`src/rtl/card_deal_arbiter.sv`:
```
// Round-robin arbiter sharing one card source between player and dealer requesters.
// Define DEAL_SKIP_EN to hold the source enable for SKIP_N extra advances per deal.
module card_deal_arbiter #(
  parameter int unsigned MAX_CARDS = 10,
  parameter int unsigned SKIP_N    = 3
) (
  input  logic       clk,
  input  logic       reset,
  input  logic       round_start,
  input  logic [1:0] req,
  input  logic [1:0] card_ack,
  input  logic [3:0] src_card,
  output logic       src_enable,
  output logic [3:0] card_out,
  output logic [1:0] card_valid,
  output logic       busy,
  output logic [3:0] cards_dealt,
  output logic       limit_hit
);

  if (MAX_CARDS < 1 || MAX_CARDS > 15 || SKIP_N < 1 || SKIP_N > 7) begin : g_param_check
    $error("card_deal_arbiter: MAX_CARDS must be 1..15 and SKIP_N 1..7");
  end

  typedef enum logic [2:0] {StIdle, StPulse, StSkip, StCapture, StDeliver} state_e;

  localparam logic [3:0] MaxCards = 4'(MAX_CARDS);

  state_e     state_q, state_d;
  logic       grant_q, grant_d;     // 0 player, 1 dealer
  logic       last_q, last_d;
  logic       pending_q, pending_d; // round_start seen mid-deal
  logic [3:0] card_q, card_d;
  logic [3:0] dealt_q, dealt_d;

`ifdef DEAL_SKIP_EN
  localparam logic [2:0] SkipLast = 3'(SKIP_N - 1);
  logic [2:0] skip_q, skip_d;
`endif

  assign limit_hit   = (dealt_q == MaxCards);
  assign busy        = (state_q != StIdle);
  assign card_out    = card_q;
  assign cards_dealt = dealt_q;

  always_comb begin
    state_d    = state_q;
    grant_d    = grant_q;
    last_d     = last_q;
    pending_d  = pending_q;
    card_d     = card_q;
    dealt_d    = dealt_q;
    src_enable = 1'b0;
    card_valid = 2'b00;
`ifdef DEAL_SKIP_EN
    skip_d     = skip_q;
`endif
    case (state_q)
      StIdle: begin
        if (round_start || pending_q) begin
          dealt_d   = 4'd0;
          last_d    = 1'b1;
          pending_d = 1'b0;
        end else if (req != 2'b00 && !limit_hit) begin
          grant_d = (req == 2'b11) ? ~last_q : req[1];
          state_d = StPulse;
        end
      end
      StPulse: begin
        src_enable = 1'b1;
`ifdef DEAL_SKIP_EN
        skip_d  = 3'd0;
        state_d = StSkip;
`else
        state_d = StCapture;
`endif
      end
`ifdef DEAL_SKIP_EN
      StSkip: begin
        src_enable = 1'b1;
        if (skip_q == SkipLast) begin
          state_d = StCapture;
        end else begin
          skip_d = skip_q + 3'd1;
        end
      end
`endif
      StCapture: begin
        // Source output reflects the last advance by now.
        card_d  = src_card;
        state_d = StDeliver;
      end
      StDeliver: begin
        card_valid = grant_q ? 2'b10 : 2'b01;
        if (card_ack[grant_q]) begin
          if (dealt_q != MaxCards) begin
            dealt_d = dealt_q + 4'd1;
          end
          last_d  = grant_q;
          state_d = StIdle;
        end
      end
      default: state_d = StIdle;
    endcase
    if (state_q != StIdle && round_start) begin
      pending_d = 1'b1;
    end
  end

  always_ff @(posedge clk or negedge reset) begin
    if (!reset) begin
      state_q   <= StIdle;
      grant_q   <= 1'b0;
      last_q    <= 1'b1;
      pending_q <= 1'b0;
      card_q    <= 4'd0;
      dealt_q   <= 4'd0;
    end else begin
      state_q   <= state_d;
      grant_q   <= grant_d;
      last_q    <= last_d;
      pending_q <= pending_d;
      card_q    <= card_d;
      dealt_q   <= dealt_d;
    end
  end

`ifdef DEAL_SKIP_EN
  always_ff @(posedge clk or negedge reset) begin
    if (!reset) begin
      skip_q <= 3'd0;
    end else begin
      skip_q <= skip_d;
    end
  end
`endif

endmodule

```
`config.mk`:
```
export PLATFORM = asap7
export DESIGN_NAME = card_deal_arbiter
export DESIGN_NICKNAME = d
export VERILOG_FILES = /design/src/rtl/card_deal_arbiter.sv
export SDC_FILE = /design/constraint.sdc
export NUM_CORES = 1
export LEC_CHECK = 0
export BUFFER_PORTS_ARGS = -buffer_cell BUFx2_ASAP7_75t_R
export CORE_MARGIN = 1.5
export CORE_UTILIZATION = 26
export CORNER = BC
export CTS_BUF_LIST = BUFx8_ASAP7_75t_R
export CTS_CLUSTER_DIAMETER = 10
export CTS_CLUSTER_SIZE = 14
export DETAILED_ROUTE_END_ITERATION = 10
export HOLD_SLACK_MARGIN = 3.0
export PLACE_DENSITY = 0.52
export SLEW_MARGIN = 25
export SYNTH_ARGS = -nofsm -noshare
export SYNTH_HDL_FRONTEND = slang
export SYNTH_SLANG_ARGS = --single-unit
```
`constraint.sdc`:
```
# times in ps, capacitances in fF
create_clock -name clk -period 220 [get_ports clk]
set_clock_uncertainty 15 [all_clocks]
set_input_delay 11 -clock clk [delete_from_list [all_inputs] [get_ports clk]]
set_output_delay 11 -clock clk [all_outputs]
set_load 2 [all_outputs]
```
Yosys cells after proc, flatten, opt, wreduce, memory -nomap -nowiden --
Index checks and enable logic that the tools add are counted.
Cells by class: add/sub/neg operators 1, order comparisons 1, eq/ne operators 11, muxes and demuxes 20, bitwise gates (word level) 2, reductions and logical operators 15
Operator list (count):
- 4-bit 2-to-1 mux | 3
- 3-bit case mux with 4 select lines | 1
- 2-bit != test, second input constant | 5
- 1-bit 2-to-1 mux | 9
- 3-bit 2-to-1 mux | 3
- 3-bit AND reduction | 3
- 4-bit case mux with 2 select lines | 1
- 2-bit nonzero test | 4
- 4-bit by 1-bit adder with 4-bit output, second input constant | 1
- 4-bit equality test, second input constant | 1
- 2-bit 2-to-1 mux | 2
- 4-bit != test, second input constant | 1
- 4-bit AND reduction | 1
- 3-bit by 1-bit equality test with 1-bit output, second input constant | 1
- 3-bit by 2-bit equality test with 1-bit output, second input constant | 1
- 3-bit equality test, second input constant | 1
- 3-bit zero test | 1
- 3-bit nonzero test | 1
- 2-bit equality test, second input constant | 1
- 1-bit logical AND | 2
- 1-bit by 2-bit less-than comparator with 1-bit output, second input constant | 1
- 1-bit inverter | 2
- 1-bit case mux with 2 select lines | 1
- 2-bit AND reduction | 1
- other kinds (2) | 2
Storage, ports and cells: flip-flop bits (word level) 14, word-level logic and storage cells 56

Depth between registers and ports, before layout --
Gate-level depths: netlist of run 1.
depth in word-level cells 6, depth in mapped cells 5

Worst setup path before layout of run 1 --
OpenSTA, ideal clock, no wires.
path kind flip-flop to flip-flop, start reg state_q[1], end reg dealt_q[2] (netlist: cards_dealt[2]), data arrival time 137.3 ps, path slack 53.0 ps, stages on the path, launching flop included 6, buffers on the path 1, period minus slack after synthesis 167.0 ps, cell sequence DFFASRHQNx1 NAND2x2 NOR2x2 BUFx6f AND5x2 AO211x2
Between the ends: word-level cells in the longest chain between the ends 3, elaborated cells on any way between the ends 8, those cells by class eq/ne: 4; mux: 1; reduce/logical: 3
Ends and longest elaborated chain:
- from (decl) | line 29 | state_e state_q, state_d;
- from (signal assigned) | line 112 | state_q <= StIdle;
- from (signal assigned) | line 119 | state_q <= state_d;
- 3-bit equality test / 3-bit zero test (equally long branches) | line 58 | case (state_q)
- 2-bit != test (no source line) / 2-bit nonzero test (equally long branches)
- 4-bit AND reduction (no source line)
- to (signal assigned) | line 124 | dealt_q <= dealt_d;
- to (decl) | line 34 | logic [3:0] dealt_q, dealt_d;
Several ways; a longest one is shown, not always the timed one. A chain may end at the register's enable or synchronous reset.

Worst setup path in the final report of run 1 --
start reg state_q[1], end out card_valid[0]
Between the ends: word-level cells in the longest chain between the ends 2
Ends and longest elaborated chain:
- 3-bit equality test | line 58
- 2-bit 2-to-1 mux | line 58
- to (decl) | line 15 | output logic [1:0] card_valid,
Every way passes these cells.

==> metrics, run 1 <==
non-filler cells, final=190; final RePlAce weighted congestion=0.480; Multi-input gate area=5.16 um^2; Syn Area/Cell=0.144 um^2; Global Route Usage Sum=0.0331; DR vias=914; worst hold path class=in -> reg; Initial Utilization=0.272; fin. max-slew vios=0; Synth Instances=82; worst slew pin tran=59.2 ps; worst-skew pair later-pin latency=33 ps; number of max-cap violations=0; Worst Path Required=194 ps; Placed Area=14.9 um^2; final instance area=17.3 um^2; filler cell count=247; width of the die=9.74 um; setup TNS=0 ps; Vias/cell=4.81; Antenna Nets Post-Route=0; Layout area overhead=46.9%; highest net fanout along the worst path=12; pin count of the biggest net entering global routing=15; dpl ws=47.8 ps; DR iter-0 viols=17; final number of hold-violating endpoints=0; fin worst setup slack=25.8 ps; post-synth top area share=0.450; first-pass GRT wire length=412 um; num ports=24; post-cts resize count=0; CTS root buffer=BUFx8; leading post-synthesis cells by cell area=DFFASRHQNx1 (45%), AO21x1 (7.4%), INVx1 (5.6%); Final Net Count=154; yosys warns=1; crit-path leading delay family=simple AND/OR/NAND/NOR gates; Inst Count DP=163; Buffers & Inverters on Critical Path=1; kind of critical path=reg -> out; Antenna diodes=0; DPL Wire Length=186 um; period utilization=0.883; Bufs on Longest Clock Path=2; Core ar.=43.4 um^2; number of global-route vias before repair=920; Clk pin slew, worst setup/hold paths=10 ps; CTS tree=done; share of layout cells above drive strength 1=0.486; post-synthesis async set-or-reset flop share=1.00; Final min period=194 ps; TritonCTS Sinks=14; Die Height=9.74 um; CP max-delay cell=DFFASRHQNx1; top_reg_cell synth=DFFASRHQNx1; crit-path max cell delay=57 ps; setup repair bufs after CTS=0; FF+latch count, synth=14; global route overflow=0; # setup viols final=0; sequential element share of the synthesized area=0.450; fin util=0.399; Hold Buf Count CTS=23; commonest cells in the netlist=INVx1 (15), DFFASRHQNx1 (14), AO21x1 (10); Mapped Area=11.8 um^2; VDD IR max=4.51 mV; IO buf count=23; DRC=0; crit path cell chain=NAND2x2 > NOR2x2 > AND2x2 > BUFx2; PD cells=30400 nW/um^2; Max Clock Freq=5.15 GHz; RSZ-0062 raised after global routing=no; H-tree levels=1; Initial DRT Pass Iterations=2; FP Rows=24; Worst EP arrival=168 ps; Die ar.=94.8 um^2; CTS Buf Count=3; CP startpoint kind=flip-flop; Synth cell types=26; Leak Pwr=8.25 nW; cell taking the most area after synthesis=DFFASRHQNx1; critical path capture point type=output port; register area=5.31 um^2; WL per Instance=1.28 um; most frequent cell after synthesis=INVx1; Slew headroom=0.815; status=finished clean; drt total wl=243 um; flop2flop setup slack=42 ps
[area by class of cell]
class / count / area share
flip-flops and latches: 14 / 0.306
multi-input cells: 47 / 0.298
repair buffers: 46 / 0.194
well taps: 48 / 0.0808
inverters: 17 / 0.0455
clock buffers: 4 / 0.0404
tie cells: 14 / 0.0354
[routing by layer]
layer | track usage | vias to the layer above | wire [um]
M7 | 0 | - | 0
M5 | 0.0126 | 0 | 11
M2 | 0.0654 | 488 | 98
M3 | 0.0631 | 31 | 115
M1 | - | 380 | -
M6 | 0 | 0 | 0
M4 | 0.0205 | 15 | 18
[worst register-to-register path, delay by kind of cell (launching register included)]
| kind | cells | stage delay (ps) |
|---|---|---|
| AND/OR/NAND/NOR | 2 | 58 |
| buffers and inverters | 2 | 33 |
| flip-flops | 1 | 51 |
| AO/OA/AOI/OAI | 1 | 17 |
[path summary, 6_finish.rpt]
check                            start             end  cells past startpoint
min reg2reg                     last_q          last_q                      1
min                        round_start       pending_q                      5
max                         state_q[1]   card_valid[0]                      4
max in group asynchronous        reset          last_q                      5
min in group asynchronous        reset  cards_dealt[3]                      5
max reg2reg                 state_q[0]     card_out[1]                      5
[registers in the layout, indices dropped and copies added, names as in the netlist]
name / count
last_q: 1
cards_dealt: 4
pending_q: 1
grant_q: 1
card_out: 4
state_q: 3
[metrics by stage]
stage	hold slack [ps]	total power [mW]
after floorplan	-29.8	0.355
after detailed placement	1.58	0.387
final	4.03	0.526
after global placement	1.17	0.386
after global routing	5.08	0.547
after CTS	3.48	0.530
[layout by cell type (no fill, tap or decap), types with 2 or more instances in the layout]
cell type	count
BUFx2	46
AO21x1	10
AND2x2	5
DFFASRHQNx1	14
BUFx8	4
OA21x2	3
NOR2x1	4
TIEHIx1	14
AND3x1	4
OR3x1	2
AOI21x1	3
AND4x1	4
OA211x2	3
INVx1	15
[power breakdown]
part           switching [mW]  internal [mW]
combinational           0.117          0.118
clock                  0.0341         0.0819
sequential             0.0431          0.132
[cell families (layout without fill, tap and decap cells)]
logic type | count (synthesis) | count (layout) | share of synthesized area
buffers and inverters | 20 | 67 | 0.109
and+or+nand+nor | 25 | 25 | 0.226
AOI/OAI and AO/OA | 22 | 22 | 0.211
other | 1 | 14 | 0.00371
DFF | 14 | 14 | 0.450
No activity file was read; power rests on OpenSTA's default activity.
==> run 2, diff against run 1 <==
BUFFER_PORTS_ARGS = not set   (was -buffer_cell BUFx2_ASAP7_75t_R)
DONT_BUFFER_PORTS = 1   (was not set)
PLACE_DENSITY = 0.47   (was 0.52)
==> metrics, run 2 (same netlist as run 1, synthesis figures left out) <==
status=finished clean; WHS=4.36 ps (+0.330 ps); FF-to-FF End=grant_q; number of max-cap violations=0 (unchanged); crit-path max cell delay=55 ps (-3 ps); total power=512 uW (-2.7%); num ports=24 (unchanged); critical path capture point type=flip-flop; Bufs on Longest Clock Path=2 (unchanged); Max Clock Freq=5.30 GHz (+3.0%); crit path cell chain=INVx3 > OR4x1 > AND4x1 > BUFx2 > AO21x1 > BUFx2; Clk pin slew, worst setup/hold paths=10 ps (about the same); Final Net Count=143 (-7.1%); beginning of the worst hold path=card_ack[1]; Initial DRT Pass Iterations=2 (unchanged); VDD IR max=6.45 mV (+43%); width of the die=9.74 um (unchanged); worst slew pin tran=59.8 ps (+0.566 ps); DR vias=915 (+0.11%); DRC=0 (unchanged); worst hold path class=in -> reg; Layout area overhead=40.1%; Die ar.=94.8 um^2 (unchanged); post-cts resize count=0 (unchanged); DR iter-0 viols=41 (+24); period utilization=0.857 (-0.0253); pin count of the biggest net entering global routing=15 (unchanged); Core ar.=43.4 um^2 (unchanged); CTS Buf Count=3 (unchanged); fin worst setup slack=31.4 ps (+5.57 ps); first-pass GRT wire length=421 um (+2.2%); Slew headroom=0.813 (-0.00177); final RePlAce weighted congestion=0.490 (+2.0%); H-tree levels=1 (unchanged); share of layout cells above drive strength 1=0.443 (-0.0432); Placed Area=13.3 um^2 (-11%); dpl ws=47.2 ps (-0.614 ps); drt total wl=253 um (+4.1%); Worst Reg-to-Reg Cells=6 (+1); RSZ-0062 raised after global routing=no; most frequent cells in the layout=BUFx2 (35), INVx1 (15), DFFASRHQNx1 (14), TIEHIx1 (14), AO21x1 (10); final number of hold-violating endpoints=0 (unchanged); CP max-delay cell=DFFASRHQNx1; Global Route Usage Sum=0.0339 (+0.000820); FP Rows=24 (unchanged); most common cell after layout, fill and taps aside=BUFx2; Vias/cell=5.11 (+6.3%); setup TNS=0 ps (unchanged); worst-skew pair later-pin latency=33 ps (about the same); fin. max-slew vios=0 (unchanged); CTS root buffer=BUFx8; Antenna diodes=0 (unchanged); final instance area=16.5 um^2 (-4.6%); reg2reg start=cards_dealt[0]; CP most frequent cell=BUFx2; Hold Path End=last_q; Die Height=9.74 um (unchanged); Antenna Nets Post-Route=0 (unchanged); highest net fanout along the worst path=5 (-7); Worst EP arrival=194 ps (+26 ps); Worst Path Required=226 ps (+32 ps); Buffers & Inverters on Critical Path=3 (+2); kind of critical path=reg -> reg; # setup viols final=0 (unchanged); Initial Utilization=0.272 (unchanged); flop2flop setup slack=31 ps (-11 ps); number of global-route vias before repair=906 (-1.5%); Final min period=189 ps (-5.57 ps); crit-path leading delay family=flip-flops; WL per Instance=1.41 um (+11%); WHS Path Cells=5 (unchanged); PD cells=31000 nW/um^2 (+2.0%); DPL Wire Length=183 um (-1.5%); TritonCTS Sinks=14 (unchanged); Leak Pwr=7.64 nW (-7.4%); CTS tree=done; CP startpoint kind=flip-flop; global route overflow=0 (unchanged); IO buf count=0 (-100%); filler cell count=228 (-7.7%)
run 2: final cells by class:
cell class | count | area [um^2] | area share
clock buffer | 4 | 0.700 | 0.0424
inverter | 17 | 0.787 | 0.0477
timing repair buffer | 35 | 2.55 | 0.154
multi-input combinational | 47 | 5.16 | 0.312
tie | 14 | 0.612 | 0.0371
tap | 48 | 1.40 | 0.0847
sequential | 14 | 5.31 | 0.321
run 2: how the worst max path moves through the flow:
stage | from | endpoint | slack (ps) | cells past startpoint
detailed placement | state_q[1] | cards_dealt[3] | 47 | 4
finish | cards_dealt[0] | grant_q | 31 | 6
CTS | cards_dealt[0] | grant_q | 33 | 6
global placement | state_q[1] | cards_dealt[3] | 50 | 4
floorplan | state_q[1] | cards_dealt[2] | 53 | 5
global route | cards_dealt[0] | grant_q | 28 | 6
run 2: timing repair:
action                                 in CTS  in global routing
setup endpoints to repair                   0                  0
endpoints found under the hold margin      27                  0
setup buffers                               0                  0
hold buffers                               35                  0
run 2: worst min-delay path: stages:
cell	delay [ps]
BUFx2	13
INVx1	6
OA21x2	14
OA21x2	14
AOI21x1	6
run 2: metal layers:
metal	track usage	wire length [um]	vias up
M1	-	-	358
M2	0.0685	102	502
M3	0.0673	119	43
M4	0.0205	21	12
M5	0.00824	10	0
M6	0	0	0
M7	0	0	-
run 2: stage by stage:
step | cells | utilization
after detailed placement | 140 | 0.306
after CTS | 179 | 0.381
final | 179 | 0.381
after global placement | 140 | 0.306
after global routing | 179 | 0.381
after floorplan | 95 | -
run 2: power breakdown:
part           switching [mW]  internal [mW]
sequential             0.0436          0.132
clock                  0.0337         0.0819
combinational           0.114          0.107
total                   0.191          0.321
==> run 3, diff against run 2 <==
ABC_AREA = 1   (was not set)
CORE_MARGIN = not set   (was 1.5)
HOLD_SLACK_MARGIN = not set   (was 3.0)
==> metrics, run 3 <==
status=finished clean; num ports=24 (unchanged); leading post-synthesis cells by cell area=DFFASRHQNx1 (42%), OAI21x1 (14%), NOR2x1 (7.0%); Final Net Count=152 (+6.3%); setup TNS=0 ps (unchanged); post-synth top area share=0.422 (-0.0282); most common cell after layout, fill and taps aside=BUFx2; first-pass GRT wire length=425 um (+0.95%); width of the die=8.96 um (-8.0%); DR vias=929 (+1.5%); sequential element share of the synthesized area=0.422 (-0.0282); number of global-route vias before repair=998 (+10%); switching power=226 uW (+19%); kind of critical path=reg -> reg; worst-skew pair later-pin latency=33 ps (about the same); CTS Buf Count=3 (unchanged); FF+latch count, synth=14 (unchanged); Final min period=192 ps (+3.16 ps); setup repair bufs after CTS=0 (unchanged); clock share of power=0.181 (-0.045); DRC=0 (unchanged); Internal=295 uW (-8.1%); share of layout cells above drive strength 1=0.403 (-0.0399); Reg power frac=0.335 (-0.008); Clk pin slew, worst setup/hold paths=10 ps (about the same); drt total wl=246 um (-2.8%); Bufs on Longest Clock Path=2 (unchanged); IO buf count=0 (unchanged); VDD IR max=5.43 mV (-16%); Leak Pwr=8.59 nW (+12%); Global Route Usage Sum=0.0436 (+0.00972); Switching Share=0.434 (+0.0612); Die Height=8.96 um (-8.0%); commonest cells in the netlist=OAI21x1 (15), DFFASRHQNx1 (14), INVx1 (13); Layout area overhead=38.8%; non-filler cells, final=189 (+5.6%); Mapped Area=12.6 um^2 (+6.7%); RSZ-0062 raised after global routing=no; Placed Area=14.5 um^2 (+9.6%); most frequent cells in the layout=BUFx2 (33), OAI21x1 (15), DFFASRHQNx1 (14), TIEHIx1 (14), INVx1 (13); final instance area=17.5 um^2 (+5.7%); Initial Utilization=0.270 (-0.00214); Worst EP arrival=197 ps (+3 ps); yosys warns=1 (unchanged); Antenna Nets Post-Route=0 (unchanged); fin. max-slew vios=0 (unchanged); Die ar.=80.2 um^2 (-15%); final number of hold-violating endpoints=0 (unchanged); Vias/cell=4.92 (-3.8%); Synth Instances=91 (+11%); Core ar.=46.7 um^2 (+7.5%); period utilization=0.872 (+0.0144); highest net fanout along the worst path=4 (-1); Worst Path Required=225 ps (about the same); most frequent cell after synthesis=OAI21x1; TritonCTS Sinks=14 (unchanged); WHS=0.199 ps (-4.16 ps); # setup viols final=0 (unchanged); DR iter-0 viols=5 (-88%); Slew headroom=0.819 (+0.00554); top_reg_cell synth=DFFASRHQNx1; Synth cell types=20 (-23%); post-synthesis async set-or-reset flop share=1.00 (unchanged); CTS tree=done; Initial DRT Pass Iterations=2 (unchanged); CP startpoint kind=flip-flop; Antenna diodes=0 (unchanged); H-tree levels=1 (unchanged); FP Rows=25 (+4.2%); PD cells=29800 nW/um^2 (-3.7%); critical path capture point type=flip-flop; CTS root buffer=BUFx8; final RePlAce weighted congestion=0.479 (-2.1%); flop2flop setup slack=28 ps (-3 ps); CP max-delay cell=DFFASRHQNx1; crit-path max cell delay=59 ps (+4 ps); Comb pwr share=0.484 (+0.053); crit path cell chain=NAND2x2 > NOR2x1 > INVx2 > OR4x1 > BUFx2 > NAND2x1 > BUFx2; Syn Area/Cell=0.138 um^2 (-3.9%); crit-path leading delay family=simple AND/OR/NAND/NOR gates; number of max-cap violations=0 (unchanged); CP most frequent cell=BUFx2; worst hold path class=in -> reg; worst slew pin tran=58.0 ps (-1.77 ps); Inst Count DP=153 (+9.3%); Max Clock Freq=5.21 GHz (-1.6%); cell taking the most area after synthesis=DFFASRHQNx1; DPL Wire Length=183 um (+0.16%); pin count of the biggest net entering global routing=15 (unchanged); Buffers & Inverters on Critical Path=3 (unchanged); WL per Instance=1.30 um (-7.9%); global route overflow=0 (unchanged)
==> run 3: cell types whose count changed in the layout (fill, tap and decap cells not counted), moves of 3 or more <==
cell	previous run	this run
NOR2x2	1	4
INVx4	0	3
OA211x2	3	0
NAND2x2	1	5
AO21x1	10	5
OAI21x1	0	15
AND4x1	4	0
NOR2x1	4	10
OA21x2	3	0
NAND2x1	0	5
==> run 3: worst register-to-register path, stage delays in order (launching register included) <==
cell	delay (ps)
DFFASRHQNx1	59
NAND2x2	17
NOR2x1	16
INVx2	12
OR4x1	26
BUFx2	14
NAND2x1	6
BUFx2	13
==> run 3: final cells by class <==
cell class	count	area [um^2]
clock buffer	3	0.525
multi-input combinational	57	6.20
tap	50	1.46
timing repair buffer	33	2.41
fill	246	29.2
inverter	18	0.962
sequential	14	5.31
tie	14	0.612
==> run 3: worst paths after layout <==
| kind | end | cells past startpoint | startpoint |
|---|---|---|---|
| max in group asynchronous | last_q | 4 | reset |
| worst min register to register | state_q[1] | 1 | state_q[0] |
| worst max register to register | grant_q | 7 | state_q[2] |
| min in group asynchronous | grant_q | 4 | reset |
| worst max-delay path | grant_q | 7 | state_q[2] |
| worst min-delay path | card_out[0] | 4 | src_card[0] |
==> run 3: power by group through the flow <==
| stage | logic, mW | clock network [mW] | registers (mW) |
|---|---|---|---|
| floorplan | 0.190 | 0 | 0.172 |
| global placement | 0.205 | 0 | 0.176 |
| detailed placement | 0.206 | 0 | 0.176 |
| CTS | 0.254 | 0.0962 | 0.175 |
| global route | 0.268 | 0.0985 | 0.178 |
| finish | 0.252 | 0.0946 | 0.175 |
==> run 3: layer usage <==
layer	share of wire	routed length, um	global-route usage	vias up
M7	0	0	0	-
M6	0	0	0	0
M5	0.041	10	0.0132	0
M4	0.10	25	0.0268	18
M3	0.50	122	0.0900	46
M2	0.36	88	0.0827	501
M1	-	-	-	364
==> run 3: logic make-up after synthesis <==
logic type,after synthesis,share of synthesized area
other cells,1,0.00348
simple gates,33,0.277
buf+inv,19,0.0823
flops,14,0.422
compound gates,24,0.216
==> run 3: what timing repair did <==
item / CTS / global route
endpoints found under the hold margin: 26 / 0
hold buffers: 33 / 0
gates resized for setup: 0 / 0
==> run 3: metrics by stage <==
stage,util,setup slack (ps),power [mW]
global placement,0.312,34.3,0.381
detailed placement,0.312,32.3,0.382
finish,0.374,28.2,0.521
floorplan,-,41.7,0.363
global route,0.374,22.5,0.544
CTS,0.374,27.9,0.525
